File: src/rtl/uart_bus_cmd_engine_if.sv
// Host UART byte stream, CPU memory bus and status signals of the command engine.
// The master modport is the engine side; the slave modport is the UART/memory side.
interface uart_bus_cmd_engine_if #(
  parameter int unsigned ADDR_W = 16
);
  logic              rx_valid;
  logic [7:0]        rx_data;
  logic              tx_start;
  logic [7:0]        tx_data;
  logic              tx_done;
  logic [ADDR_W-1:0] bus_addr;
  logic [7:0]        bus_wdata;
  logic              bus_we;
  logic              bus_re;
  logic [7:0]        bus_rdata;
  logic              cpu_halt;
  logic              busy;
  logic [7:0]        err_count;

  modport master (
    input  rx_valid, rx_data, tx_done, bus_rdata,
    output tx_start, tx_data, bus_addr, bus_wdata, bus_we, bus_re, cpu_halt, busy, err_count
  );

  modport slave (
    output rx_valid, rx_data, tx_done, bus_rdata,
    input  tx_start, tx_data, bus_addr, bus_wdata, bus_we, bus_re, cpu_halt, busy, err_count
  );
endinterface

File: src/rtl/uart_bus_cmd_engine.sv
// UART command engine: decodes host bytes into single/burst bus reads and writes plus
// CPU halt/release, with an inter-byte timeout and a saturating protocol error counter.
module uart_bus_cmd_engine #(
  parameter int unsigned ADDR_W      = 16,
  parameter int unsigned RD_LAT      = 2,
  parameter int unsigned TIMEOUT_CYC = 100000
) (
  input logic                    clk,
  input logic                    rst,
  uart_bus_cmd_engine_if.master  bus
);
  localparam int unsigned AddrBytes = (ADDR_W + 7) / 8;
  localparam int unsigned TmoW      = $clog2(TIMEOUT_CYC + 1);

  typedef enum logic [3:0] {
    StIdle, StAddr, StLen, StWdata, StWstrobe, StRreq, StRwait, StTxgo, StTxwait
  } state_e;

  state_e            state_q, state_d;
  logic              is_read_q, is_read_d;
  logic              is_burst_q, is_burst_d;
  logic [ADDR_W-1:0] addr_q, addr_d;
  logic [7:0]        wdata_q, wdata_d;
  logic [7:0]        tx_data_q, tx_data_d;
  logic [7:0]        cnt_q, cnt_d;
  logic [1:0]        abyte_q, abyte_d;
  logic [2:0]        lat_q, lat_d;
  logic [TmoW-1:0]   tmo_q, tmo_d;
  logic              halt_q, halt_d;
  logic [7:0]        err_q, err_d;
  logic              err_inc;

  always_comb begin
    state_d    = state_q;
    is_read_d  = is_read_q;
    is_burst_d = is_burst_q;
    addr_d     = addr_q;
    wdata_d    = wdata_q;
    tx_data_d  = tx_data_q;
    cnt_d      = cnt_q;
    abyte_d    = abyte_q;
    lat_d      = lat_q;
    tmo_d      = '0;
    halt_d     = halt_q;
    err_inc    = 1'b0;

    unique case (state_q)
      StIdle: begin
        if (bus.rx_valid) begin
          case (bus.rx_data)
            8'h02, 8'h03, 8'h04, 8'h05: begin
              // bit 0 selects read, bit 2 selects burst
              is_read_d  = bus.rx_data[0];
              is_burst_d = bus.rx_data[2];
              abyte_d    = '0;
              cnt_d      = '0;
              state_d    = StAddr;
            end
            8'h06:   halt_d = 1'b1;
            8'h07:   halt_d = 1'b0;
            default: err_inc = 1'b1;
          endcase
        end
      end
      StAddr: begin
        if (bus.rx_valid) begin
          addr_d = ADDR_W'({addr_q, bus.rx_data});
          if (abyte_q == 2'(AddrBytes - 1)) begin
            if (is_burst_q)     state_d = StLen;
            else if (is_read_q) state_d = StRreq;
            else                state_d = StWdata;
          end else begin
            abyte_d = abyte_q + 2'd1;
          end
        end
      end
      StLen: begin
        if (bus.rx_valid) begin
          cnt_d   = bus.rx_data;
          state_d = is_read_q ? StRreq : StWdata;
        end
      end
      StWdata: begin
        if (bus.rx_valid) begin
          wdata_d = bus.rx_data;
          state_d = StWstrobe;
        end
      end
      StWstrobe: begin
        addr_d = addr_q + 1'b1;
        if (cnt_q == 8'd0) begin
          state_d = StIdle;
        end else begin
          cnt_d   = cnt_q - 8'd1;
          state_d = StWdata;
        end
      end
      StRreq: begin
        lat_d   = '0;
        state_d = StRwait;
      end
      StRwait: begin
        if (lat_q == 3'(RD_LAT - 1)) begin
          tx_data_d = bus.bus_rdata;
          state_d   = StTxgo;
        end else begin
          lat_d = lat_q + 3'd1;
        end
      end
      StTxgo: state_d = StTxwait;
      StTxwait: begin
        if (bus.tx_done) begin
          addr_d = addr_q + 1'b1;
          if (cnt_q == 8'd0) begin
            state_d = StIdle;
          end else begin
            cnt_d   = cnt_q - 8'd1;
            state_d = StRreq;
          end
        end
      end
      default: state_d = StIdle;
    endcase

    if (state_q inside {StAddr, StLen, StWdata}) begin
      if (bus.rx_valid) begin
        tmo_d = '0;
      end else if (tmo_q == TmoW'(TIMEOUT_CYC - 1)) begin
        state_d = StIdle;
        err_inc = 1'b1;
      end else begin
        tmo_d = tmo_q + 1'b1;
      end
    end

    // Bytes arriving while a bus transfer or reply is in flight are dropped.
    if (bus.rx_valid && (state_q inside {StWstrobe, StRreq, StRwait, StTxgo, StTxwait})) begin
      err_inc = 1'b1;
    end

    err_d = (err_inc && (err_q != 8'hFF)) ? err_q + 8'd1 : err_q;
  end

  always_ff @(posedge clk or posedge rst) begin
    if (rst) begin
      state_q    <= StIdle;
      is_read_q  <= 1'b0;
      is_burst_q <= 1'b0;
      addr_q     <= '0;
      wdata_q    <= '0;
      tx_data_q  <= '0;
      cnt_q      <= '0;
      abyte_q    <= '0;
      lat_q      <= '0;
      tmo_q      <= '0;
      halt_q     <= 1'b1;
      err_q      <= '0;
    end else begin
      state_q    <= state_d;
      is_read_q  <= is_read_d;
      is_burst_q <= is_burst_d;
      addr_q     <= addr_d;
      wdata_q    <= wdata_d;
      tx_data_q  <= tx_data_d;
      cnt_q      <= cnt_d;
      abyte_q    <= abyte_d;
      lat_q      <= lat_d;
      tmo_q      <= tmo_d;
      halt_q     <= halt_d;
      err_q      <= err_d;
    end
  end

  // Strobes decode straight from the state so an async reset truncates them at once.
  assign bus.bus_we    = (state_q == StWstrobe);
  assign bus.bus_re    = (state_q == StRreq);
  assign bus.tx_start  = (state_q == StTxgo);
  assign bus.busy      = (state_q != StIdle);
  assign bus.bus_addr  = addr_q;
  assign bus.bus_wdata = wdata_q;
  assign bus.tx_data   = tx_data_q;
  assign bus.cpu_halt  = halt_q;
  assign bus.err_count = err_q;
endmodule

File: src/flat_wrapper.sv
// flat-port wrapper written by rule: the top's interface ports become plain ports
module uart_bus_cmd_engine_flat 
#(
  parameter int unsigned ADDR_W      = 16,
  parameter int unsigned RD_LAT      = 2,
  parameter int unsigned TIMEOUT_CYC = 100000
)
  (clk, rst, bus_rx_valid, bus_rx_data, bus_tx_done, bus_bus_rdata, bus_tx_start, bus_tx_data, bus_bus_addr, bus_bus_wdata, bus_bus_we, bus_bus_re, bus_cpu_halt, bus_busy, bus_err_count);
  uart_bus_cmd_engine_if #(.ADDR_W(ADDR_W)) bus_i ();
  input logic clk;
  input logic rst;
  input wire logic [$bits(bus_i.rx_valid)-1:0] bus_rx_valid;
  input wire logic [$bits(bus_i.rx_data)-1:0] bus_rx_data;
  input wire logic [$bits(bus_i.tx_done)-1:0] bus_tx_done;
  input wire logic [$bits(bus_i.bus_rdata)-1:0] bus_bus_rdata;
  output wire logic [$bits(bus_i.tx_start)-1:0] bus_tx_start;
  output wire logic [$bits(bus_i.tx_data)-1:0] bus_tx_data;
  output wire logic [$bits(bus_i.bus_addr)-1:0] bus_bus_addr;
  output wire logic [$bits(bus_i.bus_wdata)-1:0] bus_bus_wdata;
  output wire logic [$bits(bus_i.bus_we)-1:0] bus_bus_we;
  output wire logic [$bits(bus_i.bus_re)-1:0] bus_bus_re;
  output wire logic [$bits(bus_i.cpu_halt)-1:0] bus_cpu_halt;
  output wire logic [$bits(bus_i.busy)-1:0] bus_busy;
  output wire logic [$bits(bus_i.err_count)-1:0] bus_err_count;
  assign bus_i.rx_valid = bus_rx_valid;
  assign bus_i.rx_data = bus_rx_data;
  assign bus_i.tx_done = bus_tx_done;
  assign bus_i.bus_rdata = bus_bus_rdata;
  assign bus_tx_start = bus_i.tx_start;
  assign bus_tx_data = bus_i.tx_data;
  assign bus_bus_addr = bus_i.bus_addr;
  assign bus_bus_wdata = bus_i.bus_wdata;
  assign bus_bus_we = bus_i.bus_we;
  assign bus_bus_re = bus_i.bus_re;
  assign bus_cpu_halt = bus_i.cpu_halt;
  assign bus_busy = bus_i.busy;
  assign bus_err_count = bus_i.err_count;
  uart_bus_cmd_engine #(.ADDR_W(ADDR_W), .RD_LAT(RD_LAT), .TIMEOUT_CYC(TIMEOUT_CYC)) u_core (.clk(clk), .rst(rst), .bus(bus_i));
endmodule
File: config.mk
export PLATFORM = ihp-sg13g2
export DESIGN_NAME = uart_bus_cmd_engine_flat
export DESIGN_NICKNAME = d
export VERILOG_FILES = /design/src/rtl/uart_bus_cmd_engine_if.sv /design/src/rtl/uart_bus_cmd_engine.sv /design/src/flat_wrapper.sv
export SDC_FILE = /design/constraint.sdc
export NUM_CORES = 1
export LEC_CHECK = 0
export BUFFER_PORTS_ARGS = -buffer_cell sg13g2_buf_4
export CAP_MARGIN = 15
export CORE_MARGIN = 22
export CORE_UTILIZATION = 40
export CTS_BUF_LIST = sg13g2_buf_8
export DETAILED_ROUTE_END_ITERATION = 12
export GPL_TIMING_DRIVEN = 0
export PLACE_DENSITY = 0.69
export RECOVER_POWER = 25
export SLEW_MARGIN = 20
export SYNTH_ARGS = -nofsm -noshare
export SYNTH_HDL_FRONTEND = slang
export SYNTH_SLANG_ARGS = --single-unit
File: constraint.sdc
create_clock -name clk -period 1.7 [get_ports clk]
set_input_delay 0.255 -clock clk [delete_from_list [all_inputs] [get_ports clk]]
set_output_delay 0.255 -clock clk [all_outputs]
set_load 0.02 [all_outputs]
==> summary by stage, run 1 <==
Status
The run finished, with violations left. The final reports fail on max-fanout violations.

Setup path
The most numerous cell type found on the critical path is buf_8. The critical path runs through a total of 11 cells. The largest individual stage delay along the critical path comes from the cell dfrbpq_1. The worst setup path is launched from a flip-flop. The worst reg-to-reg path cell count is 11. Data on the critical path arrives at its endpoint at 1.72 ns. The delay of the slowest cell on the worst path is 0.23 ns. The family of cells with the greatest summed delay on the critical path is buffers and inverters. The origin of the worst setup path is u_core.state_q[3]. The worst register-to-register path ends at u_core.bus.bus_addr[8]. STA classifies the critical path endpoint as a flip-flop. Traced cell by cell, the critical path runs through buf_8 > buf_2 > nand3b_1 > a21o_1 > a21oi_2 > buf_8 > buf_4 > buf_8 > buf_2 > o21ai_1 > a22oi_1. The launching point of the worst reg2reg path is u_core.state_q[3]. The critical path is of the reg -> reg type. Data on the critical path is required at its endpoint by 1.80 ns. Of all nets on the critical path, the largest fanout is 8. Together, buffers and inverters on the worst path number 6.

Following the worst setup path forward leads to its endpoint at u_core.bus.bus_addr[8]. The setup check on the worst reg-to-reg path leaves a slack of 0.08 ns.

Floorplanning
The initial core utilization is 0.4044. Across the placement rows, the number of tap cells is 0. The area of the core is 0.01974 mm².

The die is 185.3 µm tall. 65 I/O pins were placed. The floorplan has 37 rows. The floorplan step set the die width to 185.3 µm. The die covers 0.03432 mm².

Route
The highest layer used for signal routing is Metal4. The Metal4 wire length is 496 µm. The sum of Metal3 wire segment lengths after detailed routing is 7942 µm. The total routed wire length on the Metal2 layer is 8175 µm. The final route contains 3797 vias.

The routed design has 16610 µm of wire. The iteration count of the initial detailed-routing pass is 4. The number of vias per cell is 6.414. The remaining design rule violation count is 0. The first routing iteration left 226 violations.

The post-route antenna net violation count is 0. The routed length per instance is 28.06 µm.

STA
The upper clock frequency limit is 0.6187 GHz. For the final database, setup skew stands at 0.005731 ns. Setup repair after global routing left no endpoint under its margin. The number of pins with negative max-slew slack in the final report was 0. The relative slew slack is 0.8654. The worst slack on hold paths is 0.2183 ns. In the finished design, the share of the clock period the worst path needs comes to 0.9507. The post-layout minimum cycle time is 1.616 ns. The number of hold-slack violations in the final timing report is 0.

At the pin with the least slew margin, the transition time is 0.3375 ns. The max-fanout violation count is 1. Setup violations remaining at the end of the flow were counted as 0.

Logic synthesis
In this run the cell area of the synthesized design comes to 0.007982 mm². For this run, the number of Yosys warnings is 1. Of all cell types, the one taking the most synthesized area is dfrbpq_1. Counting distinct cell types in the post-synthesis netlist gives 33. The area share of the leading cell type in the synthesized netlist is 0.4727.

The synthesized netlist net count is 496. The flip-flop and latch count after synthesis is 77. The most instantiated flip-flop cell in the synthesis netlist is dfrbpq_1. After synthesis, the cell types taking the most area are dfrbpq_1 (47%), mux2_1 (5.9%), a21oi_1 (3.8%). The proportion of synthesized chip area in sequential cells is 0.4727.

The cell count after synthesis is 476. After synthesis, the mean cell area works out to 16.77 µm².

Power
The internal portion of the total power is 4.955 mW. The switching part of the total power is 0.2926. The overall power after layout is 7.005 mW. The analysis attributes to net switching a power of 2.050 mW.

The part of the total power dissipated in sequential elements is 0.487. VDD sags by at most 16.83 mV. The fraction of power consumed by the clock network is 0.175. The static leakage is 703.0 nW. The ratio of total power to cell area is 743.2 mW/mm².

The portion of total power attributed to combinational logic is 0.338.

Clocking
CTS built an H-tree with a depth of 4. The total number of clock tree sinks is 77. The number of hold buffers added after CTS was 0.

The clock latency of the later-clocked register in the worst-skew pair is 0.23 ns. The cell sitting at the root of the clock tree is a buf_8. After clock tree synthesis, the clock-pin slew on the worst setup and hold paths is 0.03 ns. Buffers inserted during clock tree synthesis total 17. The maximum clock path buffer count is 2. The TritonCTS clock tree is built.

GRT
The global-route wire length before repair is 25900 µm. For this run, the total global-route usage over all layers was measured as 0.06697. The pin count of the biggest net entering global routing is 17. The via count of the first global-routing pass was 3865. The number of antenna violations at the first check in global routing was 0. The aggregate global routing overflow is 0.

Cells and area
0 antenna diodes ended up in the layout. From synthesis to final layout, the design area changed by 18.10%. In the final layout, the share of cells above drive strength 1 is 0.1757. For this run, the post-layout net count is 611.

Place
The post-DP HPWL is 12760 µm. The placer's final routability congestion estimate is 0.5387. During placement, the flow inserted port buffers numbering 62.

Run
The max-cap violation count is 0.

Min path
The path class of the tightest hold or removal check is in -> reg.
-- placed cells by master (no fill, tap or decap), types with 2 or more instances in the layout --
| master | netlist | routed |
|---|---|---|
| or2_1 | 7 | 7 |
| nor2_1 | 29 | 27 |
| a221oi_1 | 3 | 3 |
| a21o_1 | 19 | 19 |
| buf_4 | 7 | 48 |
| dfrbpq_1 | 77 | 77 |
| nor4_1 | 4 | 4 |
| buf_8 | 7 | 24 |
| o21ai_1 | 31 | 31 |
| a21oi_1 | 33 | 32 |
| and4_1 | 5 | 5 |
| nand3_1 | 26 | 26 |
| nor2b_1 | 7 | 7 |
| inv_1 | 25 | 28 |
| xor2_1 | 16 | 16 |
| nor2_2 | 0 | 2 |
| a22oi_1 | 23 | 23 |
| and3_1 | 6 | 6 |
| nor4_2 | 3 | 3 |
| buf_1 | 8 | 55 |
| xnor2_1 | 4 | 4 |
| nor3_2 | 2 | 2 |
| nand3b_1 | 4 | 4 |
| buf_2 | 14 | 21 |
| mux2_1 | 26 | 26 |
| nand4_1 | 11 | 11 |
| nor3_1 | 10 | 10 |
| nand2b_1 | 22 | 22 |
| nand2_1 | 29 | 29 |
| and2_1 | 14 | 14 |
-- per-layer routing --
layer / vias up / GRT usage
Metal5: - / 0
Metal4: 0 / 0.001730
Metal3: 79 / 0.1103
Metal1: 1948 / -
Metal2: 1770 / 0.1618
-- flip-flops by register name, indices dropped and copies added (netlist names) --
signal,cells
u_core.is_read_q,1
u_core.bus.cpu_halt,1
u_core.is_burst_q,1
u_core.bus.bus_addr,16
u_core.bus.tx_data,8
u_core.cnt_q,8
u_core.bus.bus_wdata,8
u_core.lat_q,3
u_core.tmo_q,17
u_core.state_q,4
u_core.abyte_q,2
u_core.bus.err_count,8
-- through the flow --
step	setup slack (ns)	utilization	TNS [ns]	area, µm²	instances
finish	0.08380	0.4776	0	9426	592
global route	0.01577	0.4776	0	9426	592
CTS	0.000002887	0.4839	0	9551	591
global placement	0.1705	0.4501	0	8883	538
detailed placement	-0.2480	0.4615	-2.451	9108	569
floorplan	0.5354	-	0	7983	476
-- synth_stat cells (8+ instances only) --
master / number
nor2_1: 29
dfrbpq_1: 77
buf_1: 8
xor2_1: 16
inv_1: 25
nand4_1: 11
nand2_1: 29
nand3_1: 26
nand2b_1: 22
and2_1: 14
a21o_1: 19
mux2_1: 26
buf_2: 14
a21oi_1: 33
o21ai_1: 31
a22oi_1: 23
nor3_1: 10
-- power groups by stage --
stage / registers (mW) / logic, mW / clock network [mW]
6_report: 3.41 / 2.37 / 1.22
5_1_grt: 3.46 / 2.58 / 1.33
4_1_cts: 3.42 / 2.46 / 1.26
3_5_place_dp: 3.43 / 2.43 / 0
3_3_place_gp: 3.43 / 2.33 / 0
2_1_floorplan: 3.55 / 1.38 / 0
-- logic make-up (layout without fill, tap and decap cells) --
logic type | count (synthesis) | count (layout) | synth area share
and+or+nand+nor | 182 | 182 | 0.2128
xor gates and xnor gates | 20 | 20 | 0.03638
AOI/OAI and AO/OA | 109 | 109 | 0.1397
DFF | 77 | 77 | 0.4727
muxes | 26 | 26 | 0.05911
buffers and inverters | 62 | 178 | 0.07934
-- layout make-up --
cell class / count / area (µm²)
Sequential cell: 77 / 3772
Fill cell: 1155 / 10310
Buffer: 37 / 497.1
Timing Repair Buffer: 96 / 1014
Clock buffer: 17 / 401.0
Multi-Input combinational cell: 337 / 3589
Clock inverter: 3 / 16.33
Inverter: 25 / 136.1
-- how the worst min path moves through the flow --
stage,start,depth (start not counted),slack [ns],endpoint
finish,bus_bus_rdata[6],2,0.22,u_core.bus.tx_data[6]
global route,bus_bus_rdata[6],2,0.18,u_core.bus.tx_data[6]
CTS,bus_bus_rdata[6],2,0.21,u_core.bus.tx_data[6]
detailed placement,u_core.abyte_q[1],2,0.27,u_core.abyte_q[1]
global placement,u_core.abyte_q[1],2,0.26,u_core.abyte_q[1]
floorplan,u_core.abyte_q[1],2,0.25,u_core.abyte_q[1]
-- repair_timing --
action | in CTS | in global routing
pin swaps | 1 | 2
resized for setup | 5 | 7
setup endpoints to repair | 16 | 15
setup buffers | 2 | 1
Power figures use the tool's default switching activity.
==> inputs of run 2 (changes only) <==
--- a/config.mk
+++ b/config.mk
@@ -14,6 +14,7 @@
 export GPL_TIMING_DRIVEN = 0
 export PLACE_DENSITY = 0.69
 export RECOVER_POWER = 25
+export REMOVE_ABC_BUFFERS = 1
 export SLEW_MARGIN = 20
 export SYNTH_ARGS = -nofsm -noshare
 export SYNTH_HDL_FRONTEND = slang
==> run 2 against run 1 <==
Net effect:
- the flow still finishes with violations (max-fanout violations)
- register-to-register slack hardly changed
- sequential share of layout area rose by 1.7 points
- non-clock buffer count shrank 16
==> summary by stage, run 2 (synthesis results as in run 1) <==
STA
The final worst-path cycle share was 0.9443 (-0.006441). The worst slack on hold paths is 0.2196 ns (+0.001245 ns). The post-layout minimum cycle time is 1.605 ns (-0.01095 ns). The number of hold-slack violations in the final timing report is 0 (unchanged).

The worst-margin pin slew is 0.3569 ns (+0.01941 ns). The number of pins with negative max-slew slack in the final report came to 0 (unchanged). The worst setup margin is 0.09475 ns (+0.01095 ns). The final number of setup-violating endpoints is 0 (unchanged). The worst clock skew on the final layout is 0.005791 ns (+0.00005987 ns).

The max-fanout violation count is 1 (unchanged). The upper clock frequency limit was 0.6230 GHz (+0.68%). The relative slew slack is 0.8577 (-0.007742).

Setup path
The required time of the worst setup path came to 1.81 ns (about the same). The worst reg-to-reg path cell count is 8 (-3). The data arrival time at the worst-slack endpoint is 1.71 ns (about the same). The worst setup path is captured at a flip-flop. The worst register-to-register path ends at u_core.bus.err_count[6].

The setup path with the least slack is of type reg -> reg. The top fanout value on the critical path came to 8 (unchanged). The startpoint kind of the worst setup timing path is a flip-flop.

The register-to-register setup slack came to 0.09 ns (about the same). The startpoint identified for the worst register-to-register timing path is u_core.state_q[1].

GRT
The global-route wire length before repair came to 24850 µm (-4.1%). The pin count of the biggest net entering global routing is 17 (unchanged). The number of antenna violations at the first check in global routing is 0 (unchanged). The overall global routing resource usage was 0.06311 (-0.003856). The via count of the first global-routing pass is 3739 (-3.3%). The aggregate global routing overflow is 0 (unchanged).

Place
The total placed cells including tap cells is 545 (-4.2%). The placer's final routability congestion estimate was 0.5228 (-3.0%). The number of buffers inserted by port buffering came to 64 (+3.2%). The post-DP HPWL was 12110 µm (-5.1%).

The placement-stage worst setup slack is -0.09417 ns (+0.1539 ns). The instance area at placement came to 0.008718 mm² (-4.3%).

Cells and area
The area growth from synthesis to layout is 13.25%. The post-route non-filler standard cell count was 576 (-2.7%). The number of flip-flops under the largest register name is 17 (unchanged).

The post-layout utilization of the core is 0.4580 (-0.01958). The count of antenna diodes in the layout is 0 (unchanged). The commonest non-fill, non-tap cell in the layout is dfrbpq_1.

The final non-filler cell area is 0.009039 mm² (-4.1%). The layout cell share with drive strength beyond 1 came to 0.1250 (-0.05068). The final net count is 595 (-2.6%). More flip-flops sit in one register than any other, and that register is u_core.tmo_q. In the layout the commonest cells are dfrbpq_1 (77), buf_1 (71), a21oi_1 (33), buf_4 (33), o21ai_1 (31). The number of fill cells in the layout is 1191 (+3.1%).

Route
The routed length per instance is 27.85 µm (-0.77%). The remaining design rule violation count is 0 (unchanged). The iteration count of the initial detailed-routing pass is 4 (unchanged). The via total after detailed routing is 3802 (+0.13%). The number of DRC markers in iteration 0 is 146 (-35%). The post-route antenna net violation count was 0 (unchanged). The routed wire length is 16040 µm (-3.4%). The number of vias per cell is 6.601 (+2.9%).

Power
The ratio of total power to cell area is 743.0 mW/mm² (about the same). The fraction of power consumed by the clock network is 0.182 (+0.007). The static leakage is 712.3 nW (+1.3%). The part of the total power dissipated in sequential elements is 0.512 (+0.025). The portion of total power attributed to combinational logic is 0.305 (-0.033). The switching power is 1.990 mW (-2.9%).

The switching part of the total power is 0.2962 (+0.003647). The worst supply voltage drop on vdd was 6.115 mV (-64%). The internal power summed over all cells is 4.726 mW (-4.6%).

Min path
The worst hold path cell count is 2 (unchanged). The min-delay analysis places its worst path in the category in -> reg. The startpoint identified for the worst hold timing path is bus_bus_rdata[7]. The hold-critical path endpoint is u_core.bus.tx_data[7].

Clocking
The tree is rooted in a buf_8. The quantity of hold-fixing buffers added after cts is 0 (unchanged). The clock-pin slew of the registers on the worst-case setup and hold paths was 0.03 ns (about the same). The total number of clock tree sinks was 77 (unchanged).

The TritonCTS clock tree is built. The H-tree depth is 4 (unchanged). The clock latency of the later-clocked register in the worst-skew pair was 0.23 ns (about the same). The maximum clock path buffer count was 2 (unchanged). The number of CTS-inserted buffers is 17 (unchanged).

Floorplanning
The area of the core was 0.01974 mm² (unchanged). The initial core utilization was 0.4044 (unchanged). The full die area is 0.03432 mm² (unchanged). The die extent in x is 185.3 µm (unchanged). The well-tap cell count is 0 (unchanged). The I/O pin total came to 65 (unchanged). The count of standard-cell rows is 37 (unchanged). The chip height is 185.3 µm (unchanged).

Status
The run finished, with violations left. The checks that failed: max-fanout violations.

Run
The max-cap violation count is 0 (unchanged).
[run 2: layout make-up]
type,count,area (µm²),area share
Clock inverter,3,16.33,0.001807
Timing Repair Buffer,117,1118,0.1236
Inverter,25,136.1,0.01505
Sequential cell,77,3772,0.4173
Clock buffer,17,401.0,0.04436
Multi-Input combinational cell,337,3596,0.3978
[run 2: how the worst max path moves through the flow]
stage                 startpoint                 endpoint  slack, ns
6_report       u_core.state_q[1]  u_core.bus.err_count[6]       0.09
5_1_grt        u_core.state_q[3]   u_core.bus.bus_addr[9]    -0.0007
4_1_cts        u_core.state_q[2]   u_core.bus.bus_addr[4]     0.0003
3_5_place_dp   u_core.state_q[2]        u_core.state_q[0]      -0.09
3_3_place_gp                 rst  u_core.bus.bus_addr[13]      -0.72
2_1_floorplan                rst        u_core.abyte_q[0]      -0.10
[run 2: timing repair]
action / CTS / global route
endpoints found under the setup margin: 15 / 26
hold endpoints to repair: 0 / 0
pin swaps: 0 / 4
setup buffers: 0 / 11
gates resized for setup: 5 / 9
[run 2: metal layers]
metal / track usage / wire (µm) / vias to the layer above
Metal1: - / - / 1921
Metal2: 0.1625 / 8591 / 1771
Metal3: 0.09664 / 7003 / 110
Metal4: 0.001198 / 447 / 0
Metal5: 0 / 0 / -
[run 2: critical path, stage by stage (launching register included)]
cell      delay (ns)
dfrbpq_1        0.17
buf_1           0.13
buf_1           0.18
or2_1           0.16
and2_1          0.12
nand4_1         0.20
buf_2           0.20
a21oi_1         0.13
mux2_1          0.18
[run 2: power groups by stage]
stage / Clock, mW / Sequential [mW] / Combinational, mW
finish: 1.23 / 3.44 / 2.05
global route: 1.32 / 3.50 / 2.25
CTS: 1.25 / 3.45 / 2.14
detailed placement: 0 / 3.47 / 2.13
global placement: 0 / 3.53 / 1.95
floorplan: 0 / 3.62 / 1.05
[run 2: per-stage QoR]
step / setup TNS (ns) / power (mW)
global route: -0.0007132 / 7.065
detailed placement: -0.8840 / 5.599
finish: 0 / 6.716
floorplan: -7.756 / 4.670
CTS: 0 / 6.844
global placement: -60.19 / 5.479
